File: src/rtl/spi_slave_if.sv
// SPI slave (modes 0-3, MSB first, 8-bit) oversampled in clk; pin edge to action 3 cycles, rx_valid 4 cycles after last sample edge.
// TX side is a one-entry valid/ready holding register; an empty register at a byte start sends 0x00 and flags tx_underrun.
module spi_slave_if (
    input  logic       clk,
    input  logic       rst,
    input  logic       spi_sck,
    input  logic       spi_cs_n,
    input  logic       spi_mosi,
    output logic       spi_miso,
    output logic       spi_miso_oe,
    input  logic [1:0] mode,
    input  logic [7:0] tx_data,
    input  logic       tx_valid,
    output logic       tx_ready,
    output logic [7:0] rx_data,
    output logic       rx_valid,
    output logic       tx_underrun,
    output logic       frame_err,
    output logic       busy
);

    typedef enum logic [1:0] {WAIT_HI, IDLE, ARM, SHIFT} state_t;

    state_t     state, state_nxt;
    logic       sck_s1, sck_s2, sck_s3, cs_s1, cs_s2, mosi_s1, mosi_s2;
    logic [1:0] sync_ok;
    logic [1:0] mode_q;
    logic [7:0] tx_sh, hold_dat;
    logic [6:0] rx_sh;
    logic [2:0] cnt;
    logic       hold_full, done_q, pend_ur;
    logic       sck_edge, lead, trail, in_shift, sample_edge, shift_edge, boundary, load_tx, write_ok;

    assign sck_edge    = sck_s2 ^ sck_s3;
    assign lead        = sck_edge & (sck_s3 == mode_q[1]);
    assign trail       = sck_edge & (sck_s2 == mode_q[1]);
    assign in_shift    = (state == SHIFT) & ~cs_s2;
    assign sample_edge = in_shift & (mode_q[0] ? trail : lead);
    // No shift on the first shift-type edge of a byte: the freshly loaded MSB must stay on MISO.
    assign shift_edge  = in_shift & (mode_q[0] ? lead : trail) & (cnt != 3'd0);
    assign boundary    = sample_edge & (cnt == 3'd7);
    assign load_tx     = (state == ARM) | boundary;
    assign write_ok    = tx_valid & ~hold_full;

    assign tx_ready    = ~hold_full;
    assign busy        = (state == ARM) | (state == SHIFT);
    assign spi_miso_oe = ~cs_s2 & (state != WAIT_HI);
    assign spi_miso    = spi_miso_oe & tx_sh[7];

    always_comb begin
        state_nxt = state;
        case (state)
            WAIT_HI: if (sync_ok[1] && cs_s2) state_nxt = IDLE;
            IDLE:    if (!cs_s2) state_nxt = ARM;
            ARM:     state_nxt = SHIFT;
            SHIFT:   if (cs_s2) state_nxt = IDLE;
            default: state_nxt = WAIT_HI;
        endcase
    end

    always_ff @(posedge clk) begin
        if (rst) begin
            state       <= WAIT_HI;
            sck_s1      <= 1'b0;
            sck_s2      <= 1'b0;
            sck_s3      <= 1'b0;
            cs_s1       <= 1'b1;
            cs_s2       <= 1'b1;
            mosi_s1     <= 1'b0;
            mosi_s2     <= 1'b0;
            sync_ok     <= 2'b00;
            mode_q      <= 2'b00;
            tx_sh       <= 8'h00;
            rx_sh       <= 7'h00;
            hold_dat    <= 8'h00;
            hold_full   <= 1'b0;
            cnt         <= 3'd0;
            done_q      <= 1'b0;
            pend_ur     <= 1'b0;
            rx_data     <= 8'h00;
            rx_valid    <= 1'b0;
            tx_underrun <= 1'b0;
            frame_err   <= 1'b0;
        end else begin
            sck_s1  <= spi_sck;
            sck_s2  <= sck_s1;
            sck_s3  <= sck_s2;
            cs_s1   <= spi_cs_n;
            cs_s2   <= cs_s1;
            mosi_s1 <= spi_mosi;
            mosi_s2 <= mosi_s1;
            // The cs_n synchroniser holds its reset value for two cycles; WAIT_HI must not trust it until then.
            sync_ok <= {sync_ok[0], 1'b1};
            state   <= state_nxt;

            done_q    <= boundary;
            rx_valid  <= done_q;
            frame_err <= (state == SHIFT) & cs_s2 & (cnt != 3'd0);
            // An empty register at a byte boundary is only an underrun once the next byte really starts.
            tx_underrun <= ((state == ARM) & ~hold_full) |
                           (sample_edge & (cnt == 3'd0) & pend_ur);
            if (state == ARM)
                pend_ur <= 1'b0;
            else if (sample_edge)
                pend_ur <= boundary & ~hold_full;

            if (state == ARM) begin
                mode_q <= mode;
                cnt    <= 3'd0;
            end

            if (load_tx)
                tx_sh <= hold_full ? hold_dat : 8'h00;
            else if (shift_edge)
                tx_sh <= {tx_sh[6:0], 1'b0};

            if (sample_edge) begin
                rx_sh <= {rx_sh[5:0], mosi_s2};
                cnt   <= cnt + 3'd1;
                if (cnt == 3'd7)
                    rx_data <= {rx_sh, mosi_s2};
            end

            if (write_ok) begin
                hold_full <= 1'b1;
                hold_dat  <= tx_data;
            end else if (load_tx && hold_full) begin
                hold_full <= 1'b0;
            end
        end
    end

endmodule

File: config.mk
export PLATFORM = asap7
export DESIGN_NAME = spi_slave_if
export DESIGN_NICKNAME = d
export VERILOG_FILES = /design/src/rtl/spi_slave_if.sv
export SDC_FILE = /design/constraint.sdc
export NUM_CORES = 1
export LEC_CHECK = 0
export BUFFER_PORTS_ARGS = -buffer_cell BUFx2_ASAP7_75t_R
export CORE_MARGIN = 1
export CORE_UTILIZATION = 50
export CORNER = BC
export DETAILED_ROUTE_END_ITERATION = 16
export GPL_ROUTABILITY_DRIVEN = 0
export PLACE_DENSITY = 0.7
export REMOVE_ABC_BUFFERS = 1
export SYNTH_ARGS = -nofsm -noshare
export SYNTH_HDL_FRONTEND = slang
export SYNTH_SLANG_ARGS = --single-unit
File: constraint.sdc
# times in ps, capacitances in fF
create_clock -name clk -period 260 [get_ports clk]
set_input_delay 26 -clock clk [delete_from_list [all_inputs] [get_ports clk]]
set_output_delay 26 -clock clk [all_outputs]
set_load 2 [all_outputs]
### Yosys cells after proc, flatten, opt, wreduce, memory -nomap -nowiden

Index checks and enable logic that the tools add are counted.

* bitwise gates (word level): 22
* multiplexer cells: 14
* equal/unequal tests: 9
* reduce and logical (&&, ||, !) cells: 12
* add/sub/neg operators: 1

Operator list (number)
* 8-bit two-way mux: 3
* 1-bit bitwise AND: 16
* 2-bit case mux with 4 select lines: 1
* 2-bit nonzero test: 4
* 2-bit two-way mux: 3
* 3-bit two-way mux: 2
* 2-bit != test (second input constant): 3
* 1-bit two-way mux: 5
* 2-bit equality test (second input constant): 2
* 3-bit by 1-bit adder with 3-bit output (second input constant): 1
* 3-bit equality test (second input constant): 1
* 3-bit logical NOT: 1
* 1-bit OR: 3
* 3-bit AND reduction: 1
* 3-bit nonzero test: 1
* 1-bit equality test: 2
* 2-bit by 1-bit equality test with 1-bit output (second input constant): 1
* 1-bit logical AND: 2
* 2-bit logical NOT: 1
* 1-bit NOT: 2
* 2-bit AND reduction: 1
* 2-bit OR reduction: 1
* 1-bit bitwise XOR: 1

* input port bits: 16
* word-level logic and storage cells: 80
* bits in registers: 53

### Logic depth before layout (Yosys ltp)

Gate-level depths: netlist of the first run.

* depth in word-level cells: 9
* depth in mapped cells: 7

### Worst setup path before layout of the first run

Ideal clock, no wire load.

* path type: reg-to-reg
* start: register mode_q[1]
* end: register rx_data[6]
* arrival time: 180.9 ps
* setup time: 15.2 ps
* data required time: 244.8 ps
* buffers on the path: 2
* setup slack: 64.0 ps
* period minus slack after synthesis: 196.0 ps
* stages on the path, launching flop included: 8
* cells stage by stage: DFFHQNx1 XNOR2x1 OR3x4 AO211x2 BUFx6f BUFx4f NAND2x1 OA211x2

* longest elaborated chain between the ends: 5
* elaborated cells between the ends (all ways): 7
* those cells by class: eq/ne (2); mux (1); bitwise (3); reduce/logical (1)

RTL lines
* start: declaration: line 27 `logic [1:0] mode_q;`
* start signal: assignment: line 108 `mode_q <= mode;`
* 1-bit equality test, on equally long branches: line 35, 36
* 1-bit bitwise AND, on equally long branches: line 35, 36
* 1-bit two-way mux *: line 38 `assign sample_edge = in_shift & (mode_q[0] ? trail : lead);`
* 1-bit bitwise AND *: line 38
* 2-bit AND reduction (no line) *
* end signal: assignment: line 121 `rx_data <= {rx_sh, mosi_s2};`
* end: declaration: line 15 `output logic [7:0] rx_data,`

Every way passes the cells marked *; elsewhere a longest branch is shown, timed or not.
A chain may end at the register's enable or synchronous reset.

### Worst setup path in the final report of the first run

* start: register cnt[1]
* end: register tx_sh[3]

* longest elaborated chain between the ends: 4
* elaborated cells between the ends (all ways): 7
* those cells by class: eq/ne (1); mux (1); bitwise (3); reduce/logical (2)

RTL lines
* start: declaration: line 30 `logic [2:0] cnt;`
* start signal: assignment: line 119 `cnt <= cnt + 3'd1;`
* 3-bit equality test: line 41 `assign boundary = sample_edge & (cnt == 3'd7);`
* 1-bit bitwise AND: line 41
* 1-bit OR: line 42 `assign load_tx = (state == ARM) | boundary;`
* 8-bit two-way mux / 2-bit nonzero test (equally long branches)
* end signal: assignment: line 113 `tx_sh <= hold_full ? hold_dat : 8'h00;`
* end signal: assignment: line 115 `tx_sh <= {tx_sh[6:0], 1'b0};`
* end: declaration: line 28 `logic [7:0] tx_sh, hold_dat;`

Several ways; a longest one is shown, not always the timed one.

==> key figures, run 1 <==
Run status
  • Result of the run: finished, final reports clean

Final layout
  • Area added between synthesis and finish: 12.94%
  • Fill cell total of the finished layout: 358
  • Final nets: 290
  • Layout cell share with drive strength beyond 1: 37.45%
  • N_diodes: 0

Setup path
  • Critical setup path kind: reg2reg
  • Critical path data arrival time: 241 ps
  • CP startpoint: cnt[1]$_SDFFE_PP0P_
  • Setup slack, reg-to-reg: 48 ps
  • Kind of end point of the critical path: register
  • Critical path required time: 289 ps
  • Critical register-to-register path startpoint: cnt[1]$_SDFFE_PP0P_
  • Critical path startpoint category: register
  • Critical-path maximum fanout: 7
  • Count of cells along the worst register-to-register path: 5
  • End of the worst register-to-register path: tx_sh[3]$_SDFFE_PP0P_

Clock tree
  • Clock buffers created by TritonCTS: 5
  • Root buffer selected by CTS: BUFx2
  • TritonCTS clock tree: built
  • Clock Pin Slew Worst Setup and Hold Paths: 35 ps
  • Clk sink count: 53
  • Buffer depth of the longest clock path: 2
  • H-tree levels: 2
  • Worst-Skew Late Latency: 43 ps

Synth
  • Async S/R FF share, synth: 0%
  • Register area share after synthesis: 46.63%
  • Synthesized instance count: 241
  • Cell area after synthesis: 33.14 µm²
  • Yosys Warn Count: 1
  • Top cell type by total area after synthesis: DFFHQNx1
  • Avg Cell Area, Syn: 0.1375 µm²
  • Number of synthesized register bits: 53
  • Top FF cell, synth: DFFHQNx1
  • Cell types occupying the most area after synthesis: DFFHQNx1 47%, NAND2x1 11%, OA211x2 9.5%
  • Commonest cells in the synthesized netlist: 53 x DFFHQNx1, 40 x NAND2x1, 33 x INVx1, 27 x OA211x2
  • Number of distinct standard cells referenced by the synthesized netlist: 30
  • Count leader, synth: DFFHQNx1
  • Area fraction of the dominant cell type after synthesis: 46.63%

Route
  • DR DRC count: 0
  • Wire length on M3: 222 µm
  • DR vias: 2063
  • Number of iterations in the first detailed-routing pass: 4
  • Routed length on M4: 35 µm
  • Via-per-instance ratio: 6.195
  • Number of nets with antenna violations after routing: 0
  • Routed length on M2: 212 µm
  • Final Routed Wirelength: 487 µm
  • Average wire length per cell after detail routing: 1.462 µm
  • Iter 0 DRT Violations: 49

STA
  • Relative max-transition margin: 65.07%
  • Shortest period the worst path allows: 212.2 ps
  • Worst setup skew after layout: 5.548 ps
  • Tcrit/Tclk final: 81.61%
  • Setup tns final: 0 ps
  • Setup repair after global routing missed its margin: no
  • Number of pins exceeding their max-slew limit in the final report: 0
  • Final setup violation count: 0
  • Final hold vios: 0
  • Worst-case setup margin in the final layout: 47.81 ps
  • Actual transition at the worst max-transition pin: 111.8 ps
  • Max Clk Rate: 4713 MHz

Worst hold path
  • Worst hold path class: in2reg
  • Hold path start: tx_data[2]
  • WHS Path Cells: 2
  • Hold EP: hold_dat[2]$_SDFFE_PP0P_

Die
  • Chip Height: 10.14 µm
  • Initial core utilization: 52.25%
  • Cell row count: 29
  • Count of pins on the block boundary: 31
  • Die boundary width: 10.14 µm
  • Core region area: 63.42 µm²
  • Total Die Area: 102.8 µm²

Power
  • Worst vdd ir: 0.004002 V
  • Total leakage power: 23.07 nW
  • Pwr/cell area: 14960 nW/µm²

Flow run
  • Number of max-capacitance violations reported: 0

Global routing
  • Largest net degree at the start of global routing: 24
  • Via count of the first global-routing pass: 1965
  • Remaining global-route overflow: 0
  • All-layer global routing usage: 6.296%
  • Wire length of the first global-routing pass: 828 µm

Place
  • Post-Place Setup Slack: 53.29 ps
  • HPWL reported at the end of detailed placement: 342.4 µm
  • IO Port Bufs: 30
[cells by family (layout without fill, tap and decap cells)]
logic type	count (synthesis)	after routing	synth area share (%)
compound gates	56	56	21.34
xor+xnor	2	2	1.012
simple gates	82	82	22.66
buf+inv	48	82	8.359
flops	53	53	46.63
[cell usage in the layout (no fill, tap or decap), types with 5 or more instances in the layout]
cell,netlist,routed
BUFx2,9,45
AND2x2,6,6
NAND2x1,40,40
INVx1,33,33
AO21x1,5,5
AOI21x1,11,11
DFFHQNx1,53,53
OA211x2,27,27
OR3x1,11,11
NOR2x1,8,8
[critical path: stages, from the launching register on]
cell and delay [ps]:
DFFHQNx1 58, AND3x1 22, OR4x1 31, AO21x1 37, OA221x2 40, AOI21x1 9
[routing by layer]
metal | share of wire [%] | global-route usage [%] | vias to the layer above
M4 | 7.2 | 2.758 | 20
M5 | 3.3 | 1.860 | 0
M7 | 0 | 0 | -
M6 | 0 | 0 | 0
M1 | - | - | 872
M2 | 44 | 14.21 | 1101
M3 | 46 | 11.95 | 70
[power by group]
part | total, mW | switching (mW) | internal [mW]
Clock | 0.178 | 0.0944 | 0.0836
Sequential | 0.329 | 0.0115 | 0.318
Combinational | 0.0525 | 0.0257 | 0.0268
[how the worst max path moves through the flow]
stage,endpoint,slack (ps),cells past startpoint
after floorplan,tx_underrun$_SDFF_PP0_,63,5
after global placement,tx_underrun$_SDFF_PP0_,56,5
after detailed placement,tx_underrun$_SDFF_PP0_,53,5
after CTS,tx_sh[3]$_SDFFE_PP0P_,49,5
after global routing,tx_sh[3]$_SDFFE_PP0P_,41,5
final,tx_sh[3]$_SDFFE_PP0P_,48,5
[area by class of cell]
cell class                 instances  area, µm²  area share (%)
multi-input combinational        140      14.92           39.85
clock buffer                       8     0.9040           2.415
sequential                        53      15.45           41.29
timing repair buffer              41      3.018           8.064
tap                               58      1.691           4.519
inverter                          33      1.443           3.857
[sequential cells by signal, indices dropped and copies added, names as in the netlist, 2 cells and up]
register  flops
cnt           3
state         2
rx_data       8
tx_sh         8
sync_ok       2
hold_dat      8
rx_sh         7
mode_q        2
[what timing repair did]
action	in CTS	in global routing
endpoints found under the hold margin	3	6
hold buffers	3	6
setup endpoints to repair	0	0
setup buffers	0	0
resized for setup	0	0
[per-stage QoR]
step / instance area [µm²] / cells / power [mW] / hold slack, ps / util (%)
2_1_floorplan: 31.81 / 226 / 0.3757 / 20.73 / -
3_3_place_gp: 35.87 / 316 / 0.3903 / 30.72 / 56.55
3_5_place_dp: 35.87 / 316 / 0.3906 / 31.12 / 56.55
4_1_cts: 36.99 / 327 / 0.5608 / 0.1390 / 58.32
5_1_grt: 37.43 / 333 / 0.5743 / 0.1796 / 59.01
6_report: 37.43 / 333 / 0.5597 / 2.289 / 59.01
Note: power is estimated with default switching activity, not from simulation.
==> run 2, diff against run 1 <==
--- a/config.mk
+++ b/config.mk
@@ -11,7 +11,7 @@
 export CORNER = BC
 export DETAILED_ROUTE_END_ITERATION = 16
 export GPL_ROUTABILITY_DRIVEN = 0
-export PLACE_DENSITY = 0.7
+export PLACE_DENSITY = 0.72
 export REMOVE_ABC_BUFFERS = 1
 export SYNTH_ARGS = -nofsm -noshare
 export SYNTH_HDL_FRONTEND = slang
==> constraint.sdc (replaced) <==
# times in ps, capacitances in fF
create_clock -name clk -period 186 [get_ports clk]
set_input_delay 18.6 -clock clk [delete_from_list [all_inputs] [get_ports clk]]
set_output_delay 18.6 -clock clk [all_outputs]
set_load 2 [all_outputs]
==> run 2 against run 1 <==
Compared with the run above:
- the run now ends with setup timing unresolved
- via count grew 4.7%
- combinational power grew 77%
- power grew 31%
- design area grew 9.0%
- register-to-register slack lost 53 ps
- routed wire length grew 4.1%
- clock power grew 2%
- non-clock buffer count grew 38
- largest power group unchanged
- highest routed layer unchanged
==> key figures, run 2 (synthesis results as in run 1) <==
Setup path
  • Crit path max-delay cell type: DFFHQNx1
  • Destination of the critical timing path: tx_sh[3]$_SDFFE_PP0P_
  • Critical path startpoint category: register
  • End of the worst register-to-register path: tx_sh[3]$_SDFFE_PP0P_
  • Number of stages on the worst setup path: 6 (+1)
  • Peak per-stage delay on the critical path: 51 ps (-7 ps)
  • CP top delay family: compound AO/OA/AOI/OAI gates
  • Count of cells along the worst register-to-register path: 6 (+1)
  • Critical register-to-register path startpoint: mode_q[1]$_SDFFE_PP0P_
  • Critical path data arrival time: 221 ps (-20 ps)
  • Critical setup path kind: reg2reg
  • Setup slack, reg-to-reg: -5 ps (-53 ps)
  • Critical-path maximum fanout: 5 (-2)
  • Buffer and inverter count on the worst path: 1 (+1)
  • Kind of end point of the critical path: register
  • CP startpoint: mode_q[1]$_SDFFE_PP0P_
  • Cell-by-cell trace of the critical path: XNOR2x1, OR3x4, BUFx6f, AO211x2, OA221x2, AOI21x1
  • Critical path required time: 215 ps (-74 ps)

Global routing
  • All-layer global routing usage: 6.624% (+0.33 points)
  • Remaining global-route overflow: 0 (unchanged)
  • Largest net degree at the start of global routing: 22 (-8.3%)
  • Via count of the first global-routing pass: 2130 (+8.4%)
  • Wire length of the first global-routing pass: 881 µm (+6.4%)

Clock tree
  • H-tree levels: 2 (unchanged)
  • Buffer depth of the longest clock path: 2 (unchanged)
  • TritonCTS clock tree: built
  • Root buffer selected by CTS: BUFx2
  • Clock Pin Slew Worst Setup and Hold Paths: 35 ps (about the same)
  • Clock buffers created by TritonCTS: 5 (unchanged)
  • Clk sink count: 53 (unchanged)
  • Worst-Skew Late Latency: 43 ps (about the same)

Route
  • Wire length on M3: 244 µm (+9.9%)
  • Number of iterations in the first detailed-routing pass: 3 (-1)
  • Routed length on M4: 34 µm (-2.9%)
  • Average wire length per cell after detail routing: 1.370 µm (-6.3%)
  • Highest Signal Layer: M5
  • Via-per-instance ratio: 5.835 (-5.8%)
  • Iter 0 DRT Violations: 52 (+6.1%)
  • DR DRC count: 0 (unchanged)
  • Routed length on M2: 212 µm (unchanged)
  • DR vias: 2159 (+4.7%)
  • Final Routed Wirelength: 507 µm (+4.1%)
  • Number of nets with antenna violations after routing: 0 (unchanged)

Power
  • Pint: 0.5417 mW (+27%)
  • Pwr/cell area: 17900 nW/µm² (+20%)
  • Logic pwr share: 12.7% (+3.3 points)
  • Switching share of power: 25.85% (+2.3 points)
  • Total leakage power: 27.95 nW (+21%)
  • P_sw: 0.1889 mW (+44%)
  • Sequential cell fraction of total power: 62.3% (+3.5 points)
  • Final Power: 0.7307 mW (+31%)
  • Worst vdd ir: 0.005089 V (+27%)
  • Fraction of power consumed by the clock network: 25.0% (-6.8 points)

Die
  • Die boundary width: 10.14 µm (unchanged)
  • Initial core utilization: 52.25% (unchanged)
  • Chip Height: 10.14 µm (unchanged)
  • Core region area: 63.42 µm² (unchanged)
  • Cell row count: 29 (unchanged)
  • Total Die Area: 102.8 µm² (unchanged)
  • Count of pins on the block boundary: 31 (unchanged)

Flow run
  • Number of max-capacitance violations reported: 0 (unchanged)

STA
  • Worst-case setup margin in the final layout: -5.476 ps (-53.29 ps)
  • Relative max-transition margin: 65.93% (+0.86 points)
  • Setup repair after global routing missed its margin: yes
  • Tcrit/Tclk final: 102.9% (+21 points)
  • Actual transition at the worst max-transition pin: 109.0 ps (-2.738 ps)
  • Final setup violation count: 14 (+14)
  • Final hold vios: 0 (unchanged)
  • Number of pins exceeding their max-slew limit in the final report: 0 (unchanged)
  • Setup tns final: -38.97 ps (-38.97 ps)
  • Max Clk Rate: 5223 MHz (+11%)
  • Shortest period the worst path allows: 191.5 ps (-20.71 ps)
  • Worst setup skew after layout: 4.744 ps (-0.8048 ps)

Run status
  • Failing checks: setup timing
  • Result of the run: finished with violations

Place
  • HPWL reported at the end of detailed placement: 360.6 µm (+5.3%)
  • Post-Place Setup Slack: -2.867 ps (-56.16 ps)
  • IO Port Bufs: 30 (unchanged)

Final layout
  • Commonest non-fill, non-tap cell in the layout: BUFx2
  • Top library cells by usage in the layout, fill and taps aside: 54 x BUFx2, 53 x DFFHQNx1, 39 x NAND2x1
  • N_diodes: 0 (unchanged)
  • Largest registers: hold_dat x8, rx_data x8, tx_sh x8
  • Area added between synthesis and finish: 23.14%
  • Layout cell share with drive strength beyond 1: 45.83% (+8.4 points)
  • Final nets: 328 (+13%)

Worst hold path
  • Worst hold path class: in2reg
## run 2: stage by stage
step / util, % / std cells / instance area [µm²] / hold WS, ps
floorplan: - / 226 / 31.81 / 13.33
global placement: 60.09 / 339 / 38.11 / 30.65
detailed placement: 60.09 / 339 / 38.11 / 30.80
CTS: 63.52 / 366 / 40.28 / 4.606
global route: 64.34 / 370 / 40.81 / 2.377
finish: 64.34 / 370 / 40.81 / 4.504
## run 2: routing by layer
metal,GRT usage [%],up-vias
M3,13.00,73
M6,0,0
M2,14.69,1121
M4,2.190,17
M1,-,948
M7,0,-
M5,2.409,0
## run 2: power groups by stage
stage	sequential, mW	combinational (mW)	clock [mW]
final	0.455	0.0930	0.182
after CTS	0.456	0.0915	0.186
after global routing	0.456	0.0973	0.196
after detailed placement	0.472	0.0834	0
after global placement	0.472	0.0826	0
after floorplan	0.475	0.0498	0
## run 2: worst min-delay path by stage
stage	start	endpoint	slack [ps]	depth (start not counted)
detailed placement	cs_s1$_SDFF_PP1_	cs_s2$_SDFF_PP1_	31	1
finish	tx_data[5]	hold_dat[5]$_SDFFE_PP0P_	5	3
CTS	tx_data[5]	hold_dat[5]$_SDFFE_PP0P_	5	3
global route	tx_data[7]	hold_dat[7]$_SDFFE_PP0P_	2	3
global placement	cs_s1$_SDFF_PP1_	cs_s2$_SDFF_PP1_	31	1
floorplan	rst	cnt[1]$_SDFFE_PP0P_	13	1
## run 2: cell type report
type                    instances  area, µm²
repair buffers                 79      6.619
fillers                       349      22.61
well taps                      58      1.691
inverters                      33      1.443
multi-input cells             140      15.06
clock buffers                   6     0.4374
flip-flops and latches         53      15.45
clock inverters                 1     0.1021
## run 2: worst min-delay path, delay by kind of cell
| family | cells | cell delay [ps] |
|---|---|---|
| buffers and inverters | 2 | 22 |
| AO/OA/AOI/OAI | 1 | 21 |
## run 2: timing repair
item / 4_1_cts / 5_1_grt
hold endpoints to repair: 14 / 0
pin swaps: 10 / 14
endpoints found under the setup margin: 16 / 28
resized for setup: 5 / 3
setup buffers: 2 / 4
gates cloned: 1 / 0
hold buffers: 17 / 0
